File: src/rtl/seg7_pkg.sv
// rtl/seg7_pkg.sv - shared segment bit positions, glyph patterns and FSM state type
// Used by seg7_lookup and seg7_encode via import seg7_pkg::*.
package seg7_pkg;

  // Segment bit positions on the 8-bit bus (1 = lit)
  localparam int SEG_TOP = 0;
  localparam int SEG_TR  = 1;
  localparam int SEG_BR  = 2;
  localparam int SEG_BOT = 3;
  localparam int SEG_BL  = 4;
  localparam int SEG_TL  = 5;
  localparam int SEG_MID = 6;
  localparam int SEG_DP  = 7;

  // Glyph patterns on bits[6:0]
  localparam logic [6:0] PAT_0 = 7'h3F;
  localparam logic [6:0] PAT_1 = 7'h06;
  localparam logic [6:0] PAT_2 = 7'h5B;
  localparam logic [6:0] PAT_3 = 7'h4F;
  localparam logic [6:0] PAT_4 = 7'h66;
  localparam logic [6:0] PAT_5 = 7'h6D;
  localparam logic [6:0] PAT_6 = 7'h7D;
  localparam logic [6:0] PAT_7 = 7'h07;
  localparam logic [6:0] PAT_8 = 7'h7F;
  localparam logic [6:0] PAT_9 = 7'h6F;
  localparam logic [6:0] PAT_A = 7'h77;
  localparam logic [6:0] PAT_B = 7'h7C;
  localparam logic [6:0] PAT_C = 7'h39;
  localparam logic [6:0] PAT_D = 7'h5E;
  localparam logic [6:0] PAT_E = 7'h79;
  localparam logic [6:0] PAT_F = 7'h71;

  typedef enum logic {
    TRACK = 1'b0,
    OFFER = 1'b1
  } state_e;

endpackage

File: src/rtl/seg7_if.sv
// rtl/seg7_if.sv - digit output stream with status flags
// master: encoder side (drives valid_out, num_out, dp_out, blank_out, err_out, err_count; reads ready_in)
// slave:  consumer side
interface seg7_if;
  logic       ready_in;
  logic       valid_out;
  logic [3:0] num_out;
  logic       dp_out;
  logic       blank_out;
  logic       err_out;
  logic [7:0] err_count;

  modport master (
    input  ready_in,
    output valid_out, num_out, dp_out, blank_out, err_out, err_count
  );

  modport slave (
    output ready_in,
    input  valid_out, num_out, dp_out, blank_out, err_out, err_count
  );
endinterface

File: src/rtl/seg7_lookup.sv
// rtl/seg7_lookup.sv - combinational glyph decode, bits[6:0] -> value/legal/blank
// Ports: seg (in 7), value (out 4), legal (out 1, recognised glyph), blank (out 1, no segment lit).
// Hex glyphs A-F are recognised only when SEG7_HEX_EN is defined.
module seg7_lookup
  import seg7_pkg::*;
(
  input  logic [6:0] seg,
  output logic [3:0] value,
  output logic       legal,
  output logic       blank
);

  always_comb begin
    value = 4'h0;
    legal = 1'b1;
    blank = (seg == 7'h00);
    case (seg)
      PAT_0: value = 4'h0;
      PAT_1: value = 4'h1;
      PAT_2: value = 4'h2;
      PAT_3: value = 4'h3;
      PAT_4: value = 4'h4;
      PAT_5: value = 4'h5;
      PAT_6: value = 4'h6;
      PAT_7: value = 4'h7;
      PAT_8: value = 4'h8;
      PAT_9: value = 4'h9;
`ifdef SEG7_HEX_EN
      PAT_A: value = 4'hA;
      PAT_B: value = 4'hB;
      PAT_C: value = 4'hC;
      PAT_D: value = 4'hD;
      PAT_E: value = 4'hE;
      PAT_F: value = 4'hF;
`endif
      // blank also lands here; callers separate it via the blank flag
      default: legal = 1'b0;
    endcase
  end

endmodule

File: src/rtl/seg7_encode.sv
// rtl/seg7_encode.sv - debounce a 7-segment bus and recover the displayed digit
// Ports: clk, rst (sync, active-high), seg_in[7:0] (bit7 = dp), out_if (seg7_if.master).
// Parameter STABLE_CYCLES (2..15): identical samples needed to accept a pattern.
// Macro SEG7_HEX_EN: also decode glyphs A-F.
module seg7_encode
  import seg7_pkg::*;
#(
  parameter int STABLE_CYCLES = 4
) (
  input  logic       clk,
  input  logic       rst,
  input  logic [7:0] seg_in,
  seg7_if.master     out_if
);

  localparam logic [3:0] CNT_MAX = 4'(STABLE_CYCLES);
  localparam logic [3:0] CNT_ACC = 4'(STABLE_CYCLES - 1);

  state_e     state_q, state_d;
  logic [7:0] seg_q, seg_d;
  logic [7:0] last_acc_q, last_acc_d;
  logic [3:0] cnt_q, cnt_d;
  logic [3:0] num_q, num_d;
  logic       dp_q, dp_d;
  logic       blank_q, blank_d;
  logic       err_q, err_d;
  logic [7:0] err_cnt_q, err_cnt_d;
  logic       pend_valid_q, pend_valid_d;
  logic [3:0] pend_num_q, pend_num_d;
  logic       pend_dp_q, pend_dp_d;

  logic [3:0] lk_value;
  logic       lk_legal;
  logic       lk_blank;
  logic       accept;
  logic       acc_digit;
  logic       acc_err;

  seg7_lookup u_lookup (
    .seg   (seg_q[6:0]),
    .value (lk_value),
    .legal (lk_legal),
    .blank (lk_blank)
  );

  always_comb begin
    seg_d        = seg_in;
    state_d      = state_q;
    last_acc_d   = last_acc_q;
    num_d        = num_q;
    dp_d         = dp_q;
    blank_d      = blank_q;
    err_cnt_d    = err_cnt_q;
    pend_valid_d = pend_valid_q;
    pend_num_d   = pend_num_q;
    pend_dp_d    = pend_dp_q;

    if (seg_in != seg_q)        cnt_d = 4'd0;
    else if (cnt_q == CNT_MAX)  cnt_d = cnt_q;
    else                        cnt_d = cnt_q + 4'd1;

    // cnt passes CNT_ACC once per stable run, so a run accepts at most once;
    // the full byte is compared so a dp-only change counts as a new pattern
    accept    = (cnt_q == CNT_ACC) && (seg_q != last_acc_q);
    acc_digit = accept && lk_legal;
    acc_err   = accept && !lk_legal && !lk_blank;

    err_d = acc_err;
    if (acc_err && (err_cnt_q != 8'hFF)) err_cnt_d = err_cnt_q + 8'd1;

    if (accept) begin
      last_acc_d = seg_q;
      blank_d    = lk_blank;
    end

    case (state_q)
      TRACK: begin
        if (acc_digit) begin
          num_d   = lk_value;
          dp_d    = seg_q[SEG_DP];
          state_d = OFFER;
        end
      end
      OFFER: begin
        if (out_if.ready_in) begin
          if (pend_valid_q) begin
            // pending digit goes out first; a simultaneous accept refills the slot
            num_d        = pend_num_q;
            dp_d         = pend_dp_q;
            pend_valid_d = acc_digit;
            if (acc_digit) begin
              pend_num_d = lk_value;
              pend_dp_d  = seg_q[SEG_DP];
            end
          end else if (acc_digit) begin
            num_d = lk_value;
            dp_d  = seg_q[SEG_DP];
          end else begin
            state_d = TRACK;
          end
        end else if (acc_digit) begin
          // single-entry slot: newer accepts overwrite an unsent pending digit
          pend_valid_d = 1'b1;
          pend_num_d   = lk_value;
          pend_dp_d    = seg_q[SEG_DP];
        end
      end
      default: state_d = TRACK;
    endcase
  end

  always_ff @(posedge clk) begin
    if (rst) begin
      state_q      <= TRACK;
      seg_q        <= 8'h00;
      last_acc_q   <= 8'h00;
      cnt_q        <= 4'd0;
      num_q        <= 4'h0;
      dp_q         <= 1'b0;
      blank_q      <= 1'b1;
      err_q        <= 1'b0;
      err_cnt_q    <= 8'h00;
      pend_valid_q <= 1'b0;
      pend_num_q   <= 4'h0;
      pend_dp_q    <= 1'b0;
    end else begin
      state_q      <= state_d;
      seg_q        <= seg_d;
      last_acc_q   <= last_acc_d;
      cnt_q        <= cnt_d;
      num_q        <= num_d;
      dp_q         <= dp_d;
      blank_q      <= blank_d;
      err_q        <= err_d;
      err_cnt_q    <= err_cnt_d;
      pend_valid_q <= pend_valid_d;
      pend_num_q   <= pend_num_d;
      pend_dp_q    <= pend_dp_d;
    end
  end

  assign out_if.valid_out = (state_q == OFFER);
  assign out_if.num_out   = num_q;
  assign out_if.dp_out    = dp_q;
  assign out_if.blank_out = blank_q;
  assign out_if.err_out   = err_q;
  assign out_if.err_count = err_cnt_q;

endmodule

File: src/flat_wrapper.sv
// flat-port wrapper written by rule: the top's interface ports become plain ports
module seg7_encode_flat import seg7_pkg::*;
#(
  parameter int STABLE_CYCLES = 4
)
  (clk, rst, seg_in, out_if_ready_in, out_if_valid_out, out_if_num_out, out_if_dp_out, out_if_blank_out, out_if_err_out, out_if_err_count);
  seg7_if out_if_i ();
  input  logic clk;
  input  logic rst;
  input  logic [7:0] seg_in;
  input wire logic [$bits(out_if_i.ready_in)-1:0] out_if_ready_in;
  output wire logic [$bits(out_if_i.valid_out)-1:0] out_if_valid_out;
  output wire logic [$bits(out_if_i.num_out)-1:0] out_if_num_out;
  output wire logic [$bits(out_if_i.dp_out)-1:0] out_if_dp_out;
  output wire logic [$bits(out_if_i.blank_out)-1:0] out_if_blank_out;
  output wire logic [$bits(out_if_i.err_out)-1:0] out_if_err_out;
  output wire logic [$bits(out_if_i.err_count)-1:0] out_if_err_count;
  assign out_if_i.ready_in = out_if_ready_in;
  assign out_if_valid_out = out_if_i.valid_out;
  assign out_if_num_out = out_if_i.num_out;
  assign out_if_dp_out = out_if_i.dp_out;
  assign out_if_blank_out = out_if_i.blank_out;
  assign out_if_err_out = out_if_i.err_out;
  assign out_if_err_count = out_if_i.err_count;
  seg7_encode #(.STABLE_CYCLES(STABLE_CYCLES)) u_core (.clk(clk), .rst(rst), .seg_in(seg_in), .out_if(out_if_i));
endmodule
File: config.mk
export PLATFORM = asap7
export DESIGN_NAME = seg7_encode_flat
export DESIGN_NICKNAME = d
export VERILOG_FILES = /design/src/rtl/seg7_pkg.sv /design/src/rtl/seg7_if.sv /design/src/rtl/seg7_lookup.sv /design/src/rtl/seg7_encode.sv /design/src/flat_wrapper.sv
export SDC_FILE = /design/constraint.sdc
export NUM_CORES = 1
export LEC_CHECK = 0
export ABC_AREA = 1
export BUFFER_PORTS_ARGS = -buffer_cell BUFx2_ASAP7_75t_R
export CELL_PAD_IN_SITES_DETAIL_PLACEMENT = 1
export CELL_PAD_IN_SITES_GLOBAL_PLACEMENT = 1
export CORE_ASPECT_RATIO = 2
export CORE_UTILIZATION = 52
export CORNER = WC
export CTS_BUF_LIST = BUFx8_ASAP7_75t_R
export CTS_CLUSTER_SIZE = 8
export DETAILED_ROUTE_END_ITERATION = 7
export GPL_TIMING_DRIVEN = 0
export PLACE_DENSITY_LB_ADDON = 0.08
export SLEW_MARGIN = 30
export SYNTH_ARGS = -nofsm -noshare
export SYNTH_HDL_FRONTEND = slang
export SYNTH_HIERARCHICAL = 1
export SYNTH_MINIMUM_KEEP_SIZE = 0
export SYNTH_SLANG_ARGS = --single-unit
File: constraint.sdc
# times in ps, capacitances in fF
create_clock -name clk -period 798 [get_ports clk]
set_input_delay 39.9 -clock clk [delete_from_list [all_inputs] [get_ports clk]]
set_output_delay 39.9 -clock clk [all_outputs]
set_load 3 [all_outputs]
File: asap7_excerpts/config.mk
# From asap7/config.mk (excerpt)
# A value set with ?= is a default, which the design's own settings replace.
export DONT_USE_CELLS          = *x1p*_ASAP7* *xp*_ASAP7*
export DONT_USE_CELLS          += SDF* ICG*
export IO_PLACER_H             ?= M4
export IO_PLACER_V             ?= M5
export MIN_ROUTING_LAYER       ?= M2
export MIN_CLK_ROUTING_LAYER   ?= M4
export MAX_ROUTING_LAYER       ?= M7
File: asap7_excerpts/tech.lef
# From asap7/lef/asap7_tech_1x_201209.lef (excerpt)
LAYER M1
  TYPE ROUTING ;
  DIRECTION VERTICAL ;
  PITCH 0.036 ;
  WIDTH 0.018 ;
END M1
LAYER M2
  TYPE ROUTING ;
  DIRECTION HORIZONTAL ;
  WIDTH 0.018 ;
  PITCH 0.045 0.036 ;
END M2
LAYER M3
  TYPE ROUTING ;
  DIRECTION VERTICAL ;
  PITCH 0.036 ;
  WIDTH 0.018 ;
END M3
LAYER M4
  TYPE ROUTING ;
  DIRECTION HORIZONTAL ;
  PITCH 0.048 ;
  WIDTH 0.024 ;
END M4
LAYER M5
  TYPE ROUTING ;
  DIRECTION VERTICAL ;
  PITCH 0.048 ;
  WIDTH 0.024 ;
END M5
LAYER M6
  TYPE ROUTING ;
  DIRECTION HORIZONTAL ;
  PITCH 0.064 ;
  WIDTH 0.032 ;
END M6
LAYER M7
  TYPE ROUTING ;
  DIRECTION VERTICAL ;
  PITCH 0.064 ;
  WIDTH 0.032 ;
  TYPE ROUTING ;
  DIRECTION VERTICAL ;
END M7
# From asap7/lef/asap7sc7p5t_28_R_1x_220121a.lef (excerpt)
SITE asap7sc7p5t
  CLASS CORE ;
  SIZE 0.054 BY 0.270 ;
END asap7sc7p5t
File: asap7_excerpts/setRC.tcl
# From asap7/setRC.tcl (excerpt)
# Resistance in kohm and capacitance in fF, per um of wire. Final timing uses extracted values instead.
set_layer_rc -layer M2 -resistance 4.62311E-02 -capacitance 1.84542E-01
set_layer_rc -layer M3 -resistance 3.63251E-02 -capacitance 1.53955E-01
set_layer_rc -layer M4 -resistance 2.03083E-02 -capacitance 1.89434E-01
set_layer_rc -layer M5 -resistance 1.93005E-02 -capacitance 1.71593E-01
set_layer_rc -layer M6 -resistance 1.18619E-02 -capacitance 1.76146E-01
set_layer_rc -layer M7 -resistance 1.25311E-02 -capacitance 1.47030E-01
set_wire_rc -signal -resistance 3.23151E-02 -capacitance 1.73323E-01
set_wire_rc -clock -resistance 5.13971E-02 -capacitance 1.44549E-01
File: asap7_excerpts/cells.lib
/* Excerpt of the cell library that the flow read, with its values unchanged. Cells: for some kinds
   of gate, the type with the most total area after synthesis of the first run. It also covers part
   of the worst setup path after synthesis of the first run. Some of that path's arcs have their
   delay table, in full. Further tables are examples, with their first few index points only. All
   files have the units and conditions of the first. Everything else is left out. */
/* asap7/lib/NLDM/asap7sc7p5t_AO_RVT_SS_nldm_211120.lib.gz */
library (asap7sc7p5t_AO_RVT_SS_nldm_211120) {
  delay_model : table_lookup;
  capacitive_load_unit (1,ff);
  leakage_power_unit : "1pW";
  time_unit : "1ps";
  voltage_unit : "1V";
  nom_temperature : 100;
  nom_voltage : 0.63;
  operating_conditions (PVT_0P63V_100C) {
    process : 1;
    temperature : 100;
    voltage : 0.63;
  }
  lu_table_template (delay_template_7x7_x1) {
    variable_1 : input_net_transition;
    variable_2 : total_output_net_capacitance;
  }
  cell (AO21x1_ASAP7_75t_R) {
    area : 0.08748;
    pin (Y) {
      direction : output;
      function : "(A1 * A2) + (B)";
      max_capacitance : 46.08;
      timing () {
        related_pin : "A1";
        timing_sense : positive_unate;
        timing_type : combinational;
        cell_fall (delay_template_7x7_x1) {
          index_1 ("5, 10, 20, 40, 80, 160, 320");
          index_2 ("0.72, 1.44, 2.88, 5.76, 11.52, 23.04, 46.08");
          values ( \
            "29.6565, 34.2718, 42.2126, 56.7013, 84.7795, 140.547, 251.876", \
            "31.0481, 35.7188, 43.6294, 58.1717, 86.1846, 141.979, 253.294", \
            "33.9511, 38.566, 46.5066, 61.0042, 89.1069, 144.897, 256.216", \
            "39.9389, 44.5827, 52.5318, 67.0777, 95.1715, 150.938, 262.283", \
            "48.8057, 53.6596, 61.813, 76.6121, 104.773, 160.547, 271.89", \
            "60.6474, 65.8104, 74.2481, 89.0821, 117.506, 173.534, 284.867", \
            "76.6073, 82.1976, 91.075, 106.172, 134.459, 190.638, 302.371" \
          );
        }
      }
    }
    pin (A1) {
      direction : input;
      capacitance : 0.514506;
    }
    pin (A2) {
      direction : input;
      capacitance : 0.528252;
    }
    pin (B) {
      direction : input;
      capacitance : 0.529141;
    }
  }
  cell (AOI21x1_ASAP7_75t_R) {
    area : 0.11664;
    leakage_power () {
      value : 1808.77;
    }
    pin (Y) {
      direction : output;
      function : "(!A1 * !B) + (!A2 * !B)";
      max_capacitance : 23.04;
    }
    pin (A1) {
      direction : input;
      capacitance : 1.02945;
    }
    pin (A2) {
      direction : input;
      capacitance : 0.885352;
    }
    pin (B) {
      direction : input;
      capacitance : 1.06635;
    }
  }
}
/* asap7/lib/NLDM/asap7sc7p5t_INVBUF_RVT_SS_nldm_220122.lib.gz */
library (asap7sc7p5t_INVBUF_RVT_SS_nldm_211120) {
  lu_table_template (delay_template_7x7_x1) {
    variable_1 : input_net_transition;
    variable_2 : total_output_net_capacitance;
  }
  cell (INVx1_ASAP7_75t_R) {
    area : 0.04374;
    pin (Y) {
      direction : output;
      function : "!A";
      max_capacitance : 46.08;
      timing () {
        related_pin : "A";
        timing_sense : negative_unate;
        timing_type : combinational;
        cell_rise (delay_template_7x7_x1) {
          index_1 ("5, 10, 20, 40, 80, 160, 320");
          index_2 ("0.72, 1.44, 2.88, 5.76, 11.52, 23.04, 46.08");
          values ( \
            "9.93603, 14.6233, 23.8787, 42.3144, 79.1168, 152.711, 299.817", \
            "11.7055, 16.4251, 25.6911, 44.1006, 80.8881, 154.471, 301.598", \
            "15.21, 20.0288, 29.3156, 47.7034, 84.4857, 158.116, 305.027", \
            "20.1677, 26.8262, 36.9058, 55.3468, 92.0173, 165.379, 312.396", \
            "26.7299, 36.0015, 49.924, 70.5385, 107.323, 180.453, 327.172", \
            "35.0102, 47.861, 67.3146, 96.2208, 137.845, 211.234, 357.597", \
            "45.5214, 63.2034, 89.6068, 130.32, 188.379, 272.288, 419.513" \
          );
        }
      }
    }
    pin (A) {
      direction : input;
      capacitance : 0.578766;
    }
  }
}
/* asap7/lib/NLDM/asap7sc7p5t_SEQ_RVT_SS_nldm_220123.lib */
library (asap7sc7p5t_SEQ_RVT_SS_nldm_220123) {
  power_lut_template (passive_power_template_7x1) {
    variable_1 : input_transition_time;
  }
  cell (DFFHQNx1_ASAP7_75t_R) {
    area : 0.2916;
    leakage_power () {
      value : 3148.24;
    }
    pin (QN) {
      direction : output;
      function : "IQN";
      max_capacitance : 46.08;
    }
    pin (CLK) {
      direction : input;
      capacitance : 0.446638;
      internal_power () {
        when : "(!D * !QN)";
        fall_power (passive_power_template_7x1) {
          index_1 ("5, 10, 20");
          values ( \
            "0.451302, 0.449199, 0.445102" \
          );
        }
      }
    }
    pin (D) {
      direction : input;
      capacitance : 0.524726;
    }
    ff (IQN,IQNN) {
      clocked_on : "CLK";
      next_state : "!D";
    }
  }
}
/* asap7/lib/NLDM/asap7sc7p5t_SIMPLE_RVT_SS_nldm_211120.lib.gz */
library (asap7sc7p5t_SIMPLE_RVT_SS_nldm_211120) {
  lu_table_template (delay_template_7x7_x1) {
    variable_1 : input_net_transition;
    variable_2 : total_output_net_capacitance;
  }
  power_lut_template (power_template_7x7_x1) {
    variable_1 : input_transition_time;
    variable_2 : total_output_net_capacitance;
  }
  cell (NAND2x1_ASAP7_75t_R) {
    area : 0.08748;
    leakage_power () {
      value : 1019.9;
    }
    pin (Y) {
      direction : output;
      function : "(!A) + (!B)";
      max_capacitance : 46.08;
      internal_power () {
        related_pin : "B";
        rise_power (power_template_7x7_x1) {
          index_1 ("5, 10");
          index_2 ("0.72, 1.44, 2.88");
          values ( \
            "0.154834, 0.159677, 0.1632", \
            "0.148475, 0.154539, 0.158739" \
          );
        }
      }
    }
    pin (A) {
      direction : input;
      capacitance : 0.924899;
    }
    pin (B) {
      direction : input;
      capacitance : 0.924444;
    }
  }
  cell (NOR2x1_ASAP7_75t_R) {
    area : 0.08748;
    leakage_power () {
      value : 1352.53;
    }
    pin (Y) {
      direction : output;
      function : "(!A * !B)";
      max_capacitance : 46.08;
    }
    pin (A) {
      direction : input;
      capacitance : 0.940205;
    }
    pin (B) {
      direction : input;
      capacitance : 0.955654;
    }
  }
  cell (NOR2x2_ASAP7_75t_R) {
    area : 0.1458;
    pin (Y) {
      direction : output;
      function : "(!A * !B)";
      max_capacitance : 92.16;
      timing () {
        related_pin : "B";
        timing_sense : negative_unate;
        timing_type : combinational;
        cell_rise (delay_template_7x7_x1) {
          index_1 ("5, 10, 20, 40, 80, 160, 320");
          index_2 ("1.44, 2.88, 5.76, 11.52, 23.04, 46.08, 92.16");
          values ( \
            "12.3459, 17.1051, 26.3921, 44.7847, 81.5403, 154.86, 301.297", \
            "13.7736, 18.5848, 27.926, 46.3576, 82.9721, 156.307, 302.844", \
            "16.6781, 21.4803, 30.8185, 49.2726, 85.8668, 159.17, 305.61", \
            "20.7427, 27.0768, 37.1449, 55.6709, 92.3044, 165.312, 311.849", \
            "25.6614, 34.1829, 47.7069, 68.4338, 105.231, 178.364, 324.004", \
            "31.064, 42.6619, 60.8391, 88.4123, 131.155, 204.422, 350.074", \
            "36.9558, 51.8464, 76.2493, 112.993, 170.197, 256.391, 402.976" \
          );
        }
      }
    }
    pin (A) {
      direction : input;
      capacitance : 1.81013;
    }
    pin (B) {
      direction : input;
      capacitance : 1.92722;
    }
  }
}
# --- The excerpt's cells in the synthesized netlist of the first run ---
synth_cell_usage:
  columns: ["cell_type", "n", "area_um2"]
  rows:
  - ["DFFHQNx1", 42, 12.247]
  - ["NAND2x1", 39, 3.412]
  - ["AOI21x1", 28, 3.266]
  - ["AO21x1", 25, 2.187]
  - ["NOR2x1", 24, 2.100]
  - ["INVx1", 38, 1.662]
  - ["NOR2x2", 6, 0.875]
  - ["other types (23)", 95, 11.941]
  - ["total", 297, 37.689]

# --- Slew, load and delay along the worst setup path after synthesis of the first run ---
# OpenSTA, ideal clock, no wires.
synth_launch:
  path_kind: "flip-flop to flip-flop"
  launch_clock_arrival_ps: 0.0
synth_path_arcs:
  columns: ["cell_type", "arc", "edges", "input_transition_ps", "fanout", "load_cap_fF", "arc_delay_ps", "t_out_ps"]
  rows:
  - ["DFFHQNx1", "CLK to QN", "rise to fall", 0.0, 4, 3.41, 92.0, 92.0]
  - ["INVx1", "A to Y", "fall to rise", 59.9, 5, 4.83, 56.6, 148.6]
  - ["INVx2", "A to Y", "rise to fall", 79.3, 3, 4.36, 37.2, 185.8]
  - ["NOR2x2", "B to Y", "fall to rise", 39.8, 2, 1.91, 22.8, 208.6]
  - ["NAND2x1", "B to Y", "rise to fall", 28.7, 2, 1.61, 20.5, 229.1]
  - ["AOI21x1", "B to Y", "fall to rise", 23.5, 1, 1.76, 27.3, 256.4]
  - ["NOR2x2", "A to Y", "rise to fall", 37.6, 2, 2.84, 27.2, 283.6]
  - ["NAND2x2", "A to Y", "fall to rise", 27.2, 4, 4.28, 32.2, 315.9]
  - ["NOR2x1", "B to Y", "rise to fall", 42.8, 2, 0.94, 22.7, 338.6]
  - ["AND2x2", "A to Y", "fall to fall", 22.1, 5, 2.62, 39.6, 378.2]
  - ["BUFx3", "A to Y", "fall to fall", 21.9, 10, 9.88, 46.9, 425.1]
  - ["AO21x1", "A1 to Y", "fall to fall", 39.6, 1, 0.88, 40.9, 466.0]
  - ["AOI21x1", "A2 to Y", "fall to rise", 17.8, 1, 0.52, 17.0, 482.9]
synth_path_end:
  t_arrival_ps: 482.9
  t_required_ps: 768.1
  slack_ps: 285.2

==> metrics.md, run 1 <==
| Metric | Value |
|---|---|
| Worst setup startpoint | u_core/seg_q[2]$_SDFF_PP0_ |
| Nets@finish | 341 |
| Worst hold path type | in2reg |
| Number of gates resized after cts | 0 |
| Delay-heaviest family, CP | simple AND/OR/NAND/NOR gates |
| Required @ worst endpoint | 845 ps |
| GRT Total Usage | 0.0762 |
| Max stage delay on crit path | 104 ps |
| Critical path peak fanout | 10 |
| # diodes | 0 |
| Final Hold Fails | 0 |
| Largest net degree at the start of global routing | 13 |
| Slowest cell on the critical path | DFFHQNx1 |
| DIE HEIGHT | 14.0 microns |
| Wirelength per Cell | 1.53 microns |
| Peak supply drop | 0.644 mV |
| Share of cells above drive strength 1 | 0.275 |
| Clk_skew | 4.13 ps |
| FF-to-FF End | u_core/out_if.err_count[6]$_SDFFE_PP0P_ |
| Die W | 8.02 microns |
| Mapped Avg Cell Area | 0.127 sq um |
| Ports | 27 |
| Share of the synthesized area in the top cell type | 0.325 |
| Clock slew at reported path FFs | 24 ps |
| Clock latency on the worst-skew pair | 69 ps |
| # port buffers | 26 |
| Fin Setup TNS | 0 ps |
| Status | finished, final reports clean |
| Period minus WS final | 556 ps |
| Clk sinks | 42 |
| RSZ-0062 raised after global routing | no |
| Synth async-reset ratio | 0 |
| Area Growth Syn to Fin | 14.9% |
| Max-Cap Viols | 0 |
| Seq/Total Area, Yosys | 0.325 |
| Fmax | 1800 MHz |
| Critical R2R Launch | u_core/seg_q[2]$_SDFF_PP0_ |
| CP Cell Sequence | INVx1, NAND2x2, NOR2x1, INVx1, AOI21x1, NOR2x2, NAND2x2, NOR2x1, AND2x2, BUFx3, AO21x1, AOI21x1 |
| Hold_buf cts | 0 |
| Total CTS buffers | 5 |
| Area leader, netlist | DFFHQNx1 |
| FF+latch count, synth | 42 |
| Core area | 70.6 sq um |
| Root buf cell | BUFx8 |
| Relative slew slack | 0.611 |
| Overflow left after global routing | 0 |
| R2r setup slk | 242 ps |
| Max clock buf depth | 2 |
| H-tree lvl count | 2 |
| Synth Instances | 297 |
| Vias | 2378 |
| Post-synth cell types | 30 |
| WP data arrival | 603 ps |
| DP Area | 42.2 sq um |
| Pwr Density | 2230 nW/um^2 |
| P_leak | 523 nW |
| GPL Wtd Cong | 0.481 |
| Net Count, Synth | 308 |
| Startpoint Class | flip-flop |
| Final non-filler cell area | 43.3 sq um |
| Setup CP Type | reg2reg |
| Initial DRC Count | 55 |
| Yosys warns | 34 |
| CP endpoint | u_core/out_if.err_count[6]$_SDFFE_PP0P_ |
| Row Count | 44 |
| CTS tree | built |
| DP HPWL | 527 microns |
| Top_reg_cell synth | DFFHQNx1 |
| Post-CTS Setup Bufs | 0 |
| Ranking of synthesized cells by area | DFFHQNx1, NAND2x1, AOI21x1 |
| Drt first pass iters | 2 |
| Number of setup violations in the final report | 0 |
| Vias in the first global route | 2461 |
| Max-slew violation count | 0 |
| Netlist Area Pre-Place | 37.7 sq um |
| Antenna Nets Post-Route | 0 |
| Worst-margin pin slew | 124 ps |
| Final Cycle Share | 0.697 |
| CP bufs+invs | 3 |
| Crit end category | flip-flop |
| DIE AREA | 113 sq um |
| Final WL | 643 microns |
| First-pass GRT wire length | 1100 microns |
| Starting Density | 0.534 |
| R2R cell count | 12 |
| Vias/cell | 5.68 |
| DRC violations left | 0 |
| Crit. path cell count | 12 |
[how the worst min path moves through the flow]
stage                     startpoint                          to  slack [ps]  depth (start not counted)
after CTS                  seg_in[3]  u_core/seg_q[3]$_SDFF_PP0_           1                          3
after detailed placement   seg_in[5]  u_core/seg_q[5]$_SDFF_PP0_          77                          3
after global routing       seg_in[5]  u_core/seg_q[5]$_SDFF_PP0_           1                          3
after global placement     seg_in[5]  u_core/seg_q[5]$_SDFF_PP0_          77                          3
final                      seg_in[5]  u_core/seg_q[5]$_SDFF_PP0_         0.8                          3
after floorplan            seg_in[1]  u_core/seg_q[1]$_SDFF_PP0_          46                          2
[cell type report]
type	count	area [sq um]
plain buffers	8	0.816
clock buffers	6	1.05
clock inverters	2	0.102
fillers	566	27.3
inverters	48	2.25
multi-input cells	199	22.4
flip-flops and latches	42	12.2
well taps	88	2.57
repair buffers	26	1.90
[metal layers]
metal,part of all wire,wire length (microns),vias up,track usage
M7,0,0,-,0
M6,0,0,0,0
M5,0.039,25,0,0.0323
M4,0.039,25,25,0.0199
M3,0.54,346,64,0.168
M2,0.38,246,1300,0.149
M1,-,-,989,-
[placed cells by master (no fill, tap or decap)]
| master | instances |
|---|---|
| XOR2x2 | 8 |
| BUFx3 | 1 |
| AOI22x1 | 1 |
| AND2x2 | 6 |
| AOI21x1 | 28 |
| DFFHQNx1 | 42 |
| BUFx8 | 6 |
| BUFx2 | 30 |
| OAI21x1 | 10 |
| OR4x1 | 1 |
| BUFx6f | 3 |
| NOR2x2 | 6 |
| NAND2x2 | 7 |
| OR2x2 | 1 |
| XNOR2x1 | 8 |
| AND2x4 | 1 |
| INVx2 | 11 |
| AO22x1 | 4 |
| AO21x1 | 25 |
| NAND3x1 | 8 |
| AND3x1 | 4 |
| OA21x2 | 5 |
| INVx1 | 39 |
| NAND3x2 | 1 |
| XNOR2x2 | 4 |
| NAND2x1 | 39 |
| OR3x1 | 4 |
| AND4x1 | 1 |
| NOR2x1 | 24 |
| NOR3x1 | 2 |
| NOR3x2 | 1 |
[flip-flops by register name (all words and copies together), names as in the netlist, 4 cells and up]
| signal | flops |
|---|---|
| u_core/out_if.num_out | 4 |
| u_core/cnt_q | 4 |
| u_core/last_acc_q | 8 |
| u_core/seg_q | 8 |
| u_core/out_if.err_count | 8 |
| u_core/pend_num_q | 4 |
[cell families (layout without fill, tap and decap cells)]
family | count (synthesis) | after routing | share of synthesized area
AOI/OAI and AO/OA | 73 | 73 | 0.207
buffers and inverters | 56 | 90 | 0.0812
xor gates and xnor gates | 20 | 20 | 0.0882
and+or+nand+nor | 106 | 106 | 0.299
DFF | 42 | 42 | 0.325
[synthesized netlist by cell type, types with 7 or more instances]
cell type  instances
AO21x1            25
AOI21x1           28
DFFHQNx1          42
INVx1             38
INVx2             10
NAND2x1           39
NAND2x2            7
NAND3x1            8
NOR2x1            24
OAI21x1           10
XNOR2x1            8
XOR2x2             8
[metrics by stage]
step                      utilization  worst slack (ps)  hold WS, ps  power [mW]  std cells
after floorplan                     -               285         46.3      0.0598        297
after global placement          0.597               250         77.2      0.0616        411
after detailed placement        0.597               241         77.2      0.0617        411
after CTS                       0.614               237         1.06      0.0974        419
after global routing            0.614               212         1.49      0.0996        419
final                           0.614               242        0.834      0.0966        419
[worst reg2reg max path, stage delays in order, from the launching register on]
cell	delay [ps]
DFFHQNx1	104
INVx1	70
NAND2x2	33
NOR2x1	29
INVx1	23
AOI21x1	27
NOR2x2	28
NAND2x2	34
NOR2x1	27
AND2x2	45
BUFx3	51
AO21x1	44
AOI21x1	18
[where the power goes]
part           internal [mW]  switching (mW)
sequential            0.0494        0.000763
combinational        0.00396         0.00538
clock                 0.0204          0.0162
No activity file was read; power rests on OpenSTA's default activity.
==> run 2, diff against run 1 <==
--- a/config.mk
+++ b/config.mk
@@ -5,12 +5,12 @@
 export SDC_FILE = /design/constraint.sdc
 export NUM_CORES = 1
 export LEC_CHECK = 0
-export ABC_AREA = 1
+export ABC_AREA = 0
 export BUFFER_PORTS_ARGS = -buffer_cell BUFx2_ASAP7_75t_R
 export CELL_PAD_IN_SITES_DETAIL_PLACEMENT = 1
 export CELL_PAD_IN_SITES_GLOBAL_PLACEMENT = 1
 export CORE_ASPECT_RATIO = 2
-export CORE_UTILIZATION = 52
+export CORE_UTILIZATION = 43
 export CORNER = WC
 export CTS_BUF_LIST = BUFx8_ASAP7_75t_R
 export CTS_CLUSTER_SIZE = 8
==> constraint.sdc (replaced) <==
# times in ps, capacitances in fF
create_clock -name clk -period 450 [get_ports clk]
set_input_delay 22.5 -clock clk [delete_from_list [all_inputs] [get_ports clk]]
set_output_delay 22.5 -clock clk [all_outputs]
set_load 3 [all_outputs]
==> run 2 against run 1 <==
  * Sequential power grew 76%
  * The run now ends with setup timing unresolved
  * Worst setup slack got worse by 340 ps
  * Area after synthesis decreased by 6.6%
  * Clock power rose by 77%
  * Worst hold slack improved by 14 ps
  * Wire length is 20% higher
  * Cell area grew 4.0%
  * Clock skew down 0.60 ps
  * Count of clock-buffer cells in the layout is the same
  * Largest cell class unchanged
==> metrics.md, run 2 <==
| Metric | Value |
|---|---|
| Post-synth cell types | 33 |
| Synth top cells by count | INVx1, DFFHQNx1, NAND2x1 |
| H-tree lvl count | 2 |
| Mapped Avg Cell Area | 0.126 sq um |
| # diodes | 0 |
| Critical path peak fanout | 6 |
| Core area | 80.2 sq um |
| Drt first pass iters | 2 |
| Nets@finish | 361 |
| Final std cells w/o fill | 444 |
| Register share of total power | 0.508 |
| Relative slew slack | 0.682 |
| Clock latency on the worst-skew pair | 68 ps |
| Placed cells | 398 |
| Vias/cell | 5.88 |
| # port buffers | 25 |
| Net Count, Synth | 290 |
| Most frequent cells in the layout | BUFx2, DFFHQNx1, INVx1, NAND2x1, OA211x2 |
| Max stage delay on crit path | 94 ps |
| FF+latch count, synth | 42 |
| Comb power frac | 0.120 |
| CTS tree | built |
| M2 usage | 0.161 |
| Required @ worst endpoint | 499 ps |
| Max-slew violation count | 0 |
| M4 usage | 0.0171 |
| Most Crowded Layer GR | M3 |
| Crit end category | flip-flop |
| Row Count | 47 |
| DP HPWL | 536 microns |
| Max clock buf depth | 2 |
| Synth async-reset ratio | 0 |
| Synth Instances | 279 |
| Final Cycle Share | 1.21 |
| Pwr Density | 3870 nW/um^2 |
| Vias | 2611 |
| Failing checks | setup timing |
| Initial DRC Count | 26 |
| P_leak | 654 nW |
| GPL Wtd Cong | 0.499 |
| Area Growth Syn to Fin | 28.0% |
| GRT Total Usage | 0.0805 |
| First-pass GRT wire length | 1230 microns |
| Worst setup startpoint | u_core/seg_q[3]$_SDFF_PP0_ |
| Yosys warns | 34 |
| Area leader, netlist | DFFHQNx1 |
| Vias in the first global route | 2633 |
| Die W | 8.40 microns |
| Ranking of synthesized cells by area | DFFHQNx1, OA211x2, NAND2x1 |
| Number of setup violations in the final report | 21 |
| Clock slew at reported path FFs | 24 ps |
| Net Sw Frac | 0.224 |
| DRC violations left | 0 |
| Wirelength per Cell | 1.74 microns |
| Starting Density | 0.439 |
| Overflow left after global routing | 0 |
| Ports | 27 |
| Fmax | 1830 MHz |
| Share of cells above drive strength 1 | 0.514 |
| Peak supply drop | 1.63 mV |
| Hold slack | 15.1 ps |
| Filler cells | 602 |
| RSZ-0062 raised after global routing | yes |
| Post-route setup slack | -96.0 ps |
| Pre-CTS setup slack | -184 ps |
| Antenna Nets Post-Route | 0 |
| Netlist Area Pre-Place | 35.2 sq um |
| Startpoint Class | flip-flop |
| Total CTS buffers | 5 |
| Hold Path Origin | seg_in[6] |
| Period minus WS final | 546 ps |
| Critical R2R Launch | u_core/seg_q[3]$_SDFF_PP0_ |
| Net switching power | 0.0390 mW |
| Worst hold path type | in2reg |
| CP Cell Sequence | INVx3, AND3x4, AND4x2, OR3x2, AO221x2, INVx2, OR4x1, AO221x1, BUFx6f, NAND2x1, OA211x2 |
| Min-Delay Path Depth | 3 |
| Worst-margin pin slew | 102 ps |
| Final WL | 771 microns |
| M3 Track Usage GR | 0.184 |
| Top_reg_cell synth | DFFHQNx1 |
| Final Hold Fails | 0 |
| Setup CP Type | reg2reg |
| Power Internal | 0.135 mW |
| Status | complete, but fails checks |
| Largest net degree at the start of global routing | 13 |
| WP data arrival | 595 ps |
| DIE HEIGHT | 14.8 microns |
| Final Power | 0.174 mW |
| R2R cell count | 11 |
| Max-Cap Viols | 0 |
| Clk sinks | 42 |
| Slowest cell on the critical path | DFFHQNx1 |
| DIE AREA | 124 sq um |
| Root buf cell | BUFx8 |
| Seq/Total Area, Yosys | 0.348 |
| Clk_skew | 3.53 ps |
| Share of the synthesized area in the top cell type | 0.348 |
| Most numerous cell in the Yosys netlist | INVx1 |
| Clk pwr share | 0.371 |
| Commonest non-fill, non-tap cell in the layout | BUFx2 |
run 2: cell types whose count changed in the layout (fill, tap and decap cells not counted), moves of 10 or more:
cell / previous run / this run
OA211x2: 0 / 18
AOI21x1: 28 / 6
AO21x1: 25 / 8
OAI21x1: 10 / 0
NOR2x1: 24 / 7
NAND2x1: 39 / 21
BUFx2: 30 / 68
BUFx3: 1 / 11
run 2: kinds of logic after synthesis:
family / count (synthesis) / synth area share
compound gates: 48 / 0.163
flops: 42 / 0.348
xor+xnor: 18 / 0.0833
buf+inv: 70 / 0.125
simple gates: 101 / 0.280
run 2: final cells by class:
type,count,area (sq um),area share
plain buffers,20,1.85,0.0411
clock buffers,6,1.05,0.0233
clock inverters,1,0.0729,0.00162
inverters,43,2.03,0.0450
multi-input cells,167,19.2,0.427
flip-flops and latches,42,12.2,0.272
well taps,94,2.74,0.0609
repair buffers,71,5.82,0.129
run 2: per-stage QoR:
stage          area, sq um  utilization  setup TNS, ps
2_1_floorplan         35.4            -          -2127
3_3_place_gp          39.9        0.498          -2999
3_5_place_dp          39.9        0.498          -3091
4_1_cts               44.3        0.553          -1732
5_1_grt               45.0        0.562          -2170
6_report              45.0        0.562          -1804
run 2: worst paths after layout:
check                                                  to  slack, ps
setup / recovery        u_core/pend_num_q[1]$_SDFFE_PP0P_        -96
hold / removal                 u_core/seg_q[6]$_SDFF_PP0_         15
setup reg to reg        u_core/pend_num_q[1]$_SDFFE_PP0P_        -96
hold reg to reg   u_core/out_if.err_count[7]$_SDFFE_PP0P_         91
run 2: critical path: cells and delay by family, from the launching register on:
family / cells / cell delay [ps]
and+or+nand+nor: 5 / 205
AOI/OAI and AO/OA: 3 / 139
DFF: 1 / 94
buffers and inverters: 3 / 85
run 2: power by group through the flow:
stage / logic, mW / clock network [mW] / registers [mW]
2_1_floorplan: 0.0122 / 0 / 0.0917
3_3_place_gp: 0.0153 / 0 / 0.0919
3_5_place_dp: 0.0156 / 0 / 0.0919
4_1_cts: 0.0199 / 0.0664 / 0.0886
5_1_grt: 0.0219 / 0.0687 / 0.0886
6_report: 0.0210 / 0.0648 / 0.0886
run 2: per-layer routing:
metal | wire length, microns | vias to the layer above
M1 | - | 1067
M2 | 288 | 1438
M3 | 428 | 83
M4 | 29 | 23
M5 | 23 | 0
M6 | 0 | 0
M7 | 0 | -
run 2: timing repair:
action / CTS / global route
cloned: 2 / 0
endpoints found under the setup margin: 21 / 29
gates resized for setup: 17 / 7
hold buffers: 10 / 0
hold endpoints to repair: 10 / 0
pin swaps: 13 / 11
setup buffers: 26 / 8
==> run 3, diff against run 2 <==
--- a/config.mk
+++ b/config.mk
@@ -10,7 +10,7 @@
 export CELL_PAD_IN_SITES_DETAIL_PLACEMENT = 1
 export CELL_PAD_IN_SITES_GLOBAL_PLACEMENT = 1
 export CORE_ASPECT_RATIO = 2
-export CORE_UTILIZATION = 43
+export CORE_UTILIZATION = 40
 export CORNER = WC
 export CTS_BUF_LIST = BUFx8_ASAP7_75t_R
 export CTS_CLUSTER_SIZE = 8
==> run 3 against run 2 <==
  * The flow still finishes with violations (setup timing)
  * Flip-flop and latch count unchanged
  * Maximum frequency fell by 1.7%
  * Count of clock-buffer cells in the layout down 1
  * Highest routed layer unchanged
  * Die area rose by 6.1%
  * Critical path depth did not move
==> metrics.md, run 3 (synthesized netlist as in run 2, its figures left out) <==
| Metric | Value |
|---|---|
| Status | complete, but fails checks |
| Failing checks | setup timing |
| Row Count | 48 |
| Clk sinks | 42 |
| Wirelength per Cell | 1.77 microns |
| CTS tree | built |
| Overflow left after global routing | 0 |
| Largest net degree at the start of global routing | 13 |
| DP HPWL | 554 microns |
| Max-Cap Viols | 0 |
| Worst hold path type | in2reg |
| Final Cycle Share | 1.23 |
| Delay-heaviest family, CP | simple AND/OR/NAND/NOR gates |
| Total CTS buffers | 5 |
| Clock slew at reported path FFs | 26 ps |
| CP bufs+invs | 4 |
| Period minus WS final | 556 ps |
| Worst-margin pin slew | 103 ps |
| Clk_skew | 4.47 ps |
| Critical path peak fanout | 5 |
| Max-slew violation count | 0 |
| Nets@finish | 359 |
| Drt first pass iters | 2 |
| Vias/cell | 5.71 |
| Core area | 85.4 sq um |
| Root buf cell | BUFx8 |
| Slowest cell on the critical path | DFFHQNx1 |
| DP Area | 40.0 sq um |
| DRC violations left | 0 |
| Filler cells | 629 |
| Ports | 27 |
| Crit end category | flip-flop |
| Share of cells above drive strength 1 | 0.493 |
| Initial DRC Count | 23 |
| Fmax | 1800 MHz |
| Relative slew slack | 0.678 |
| Startpoint Class | flip-flop |
| Final Hold Fails | 0 |
| Peak supply drop | 1.33 mV |
| Max clock buf depth | 2 |
| Clock latency on the worst-skew pair | 69 ps |
| Number of setup violations in the final report | 21 |
| Placed cells | 400 |
| Final WL | 786 microns |
| Starting Density | 0.412 |
| WP data arrival | 605 ps |
| Area Growth Syn to Fin | 25.3% |
| Post-route setup slack | -106 ps |
| # diodes | 0 |
| Die W | 8.63 microns |
| Most frequent cells in the layout | BUFx2, DFFHQNx1, INVx1, NAND2x1, OA211x2 |
| Final std cells w/o fill | 445 |
| Required @ worst endpoint | 499 ps |
| Pwr Density | 3860 nW/um^2 |
| Max stage delay on crit path | 94 ps |
| Antenna Nets Post-Route | 0 |
| Vias | 2543 |
| # port buffers | 25 |
| GRT Total Usage | 0.0753 |
| CP dominant cell by count | BUFx6f |
| H-tree lvl count | 2 |
| First-pass GRT wire length | 1240 microns |
| Final non-filler cell area | 44.1 sq um |
| RSZ-0062 raised after global routing | yes |
| Setup CP Type | reg2reg |
| Vias in the first global route | 2653 |
| Commonest non-fill, non-tap cell in the layout | BUFx2 |
| GPL Wtd Cong | 0.498 |
| DIE HEIGHT | 15.3 microns |
| P_leak | 622 nW |
| CP Cell Sequence | INVx2, BUFx6f, XOR2x2, AND3x1, AO221x2, INVx1, OR4x1, AO21x2, BUFx6f, NAND3x1, AND4x1 |
| DIE AREA | 132 sq um |
==> run 3: cell count changes in the layout (fill, tap and decap cells not counted), moves of 2 or more <==
cell,delta
BUFx3,+2
AND5x1,+2
INVx2,-2
BUFx6f,-4
AND5x2,-2
INVx1,+4
==> run 3: worst reg2reg max path, delay by kind of cell (launching register included) <==
kind / cells / stage delay [ps]
xor gates and xnor gates: 1 / 50
DFF: 1 / 94
buffers and inverters: 4 / 108
and+or+nand+nor: 4 / 175
AOI/OAI and AO/OA: 2 / 109
==> run 3: stage by stage <==
| step | setup slack (ps) | util | setup TNS (ps) | hold slack, ps | total power [mW] |
|---|---|---|---|---|---|
| 2_1_floorplan | -122 | - | -2127 | 33.4 | 0.104 |
| 3_3_place_gp | -184 | 0.469 | -3218 | 63.3 | 0.107 |
| 3_5_place_dp | -191 | 0.469 | -3270 | 63.7 | 0.107 |
| 4_1_cts | -101 | 0.514 | -1894 | 10.2 | 0.172 |
| 5_1_grt | -125 | 0.517 | -2345 | 11.6 | 0.175 |
| 6_report | -106 | 0.517 | -2007 | 12.0 | 0.170 |
==> run 3: worst paths after layout <==
kind | slack, ps | to | cells after the start | startpoint
worst max-delay path | -106 | u_core/out_if.num_out[3]$_SDFFE_PP0P_ | 11 | u_core/seg_q[2]$_SDFF_PP0_
worst min-delay path | 12 | u_core/out_if.err_count[7]$_SDFFE_PP0P_ | 3 | rst
worst min register to register | 93 | u_core/out_if.err_count[7]$_SDFFE_PP0P_ | 1 | u_core/out_if.err_count[7]$_SDFFE_PP0P_
worst max register to register | -106 | u_core/out_if.num_out[3]$_SDFFE_PP0P_ | 11 | u_core/seg_q[2]$_SDFF_PP0_
==> run 3: repair_timing <==
item / in CTS / in global routing
pin swaps: 16 / 5
setup buffers: 28 / 2
hold buffers: 10 / 0
setup endpoints to repair: 21 / 29
gates cloned: 2 / 1
gates resized for setup: 8 / 2
hold endpoints to repair: 10 / 0
==> run 3: final cells by class <==
class                      count  area, sq um  area share
clock inverter                 3        0.160     0.00364
buffer                        21         2.00      0.0453
clock buffer                   5        0.875      0.0198
sequential                    42         12.2       0.278
timing repair buffer          68         5.26       0.119
tap                           96         2.80      0.0635
multi-input combinational    167         18.8       0.425
inverter                      43         2.00      0.0453
==> run 3: layer usage <==
layer  GRT usage  part of all wire  wire length [microns]
M7             0                 0                      0
M6             0                 0                      0
M5        0.0250             0.029                     23
M4        0.0154             0.025                     20
M3         0.197              0.59                    466
M2         0.120              0.35                    275
==> run 3: report_power, final <==
group          total [mW]  internal [mW]  switching [mW]  leakage, nW
Combinational      0.0207         0.0109         0.00930          495
Clock              0.0609         0.0310          0.0299         18.3
Sequential         0.0886         0.0876        0.000964          109
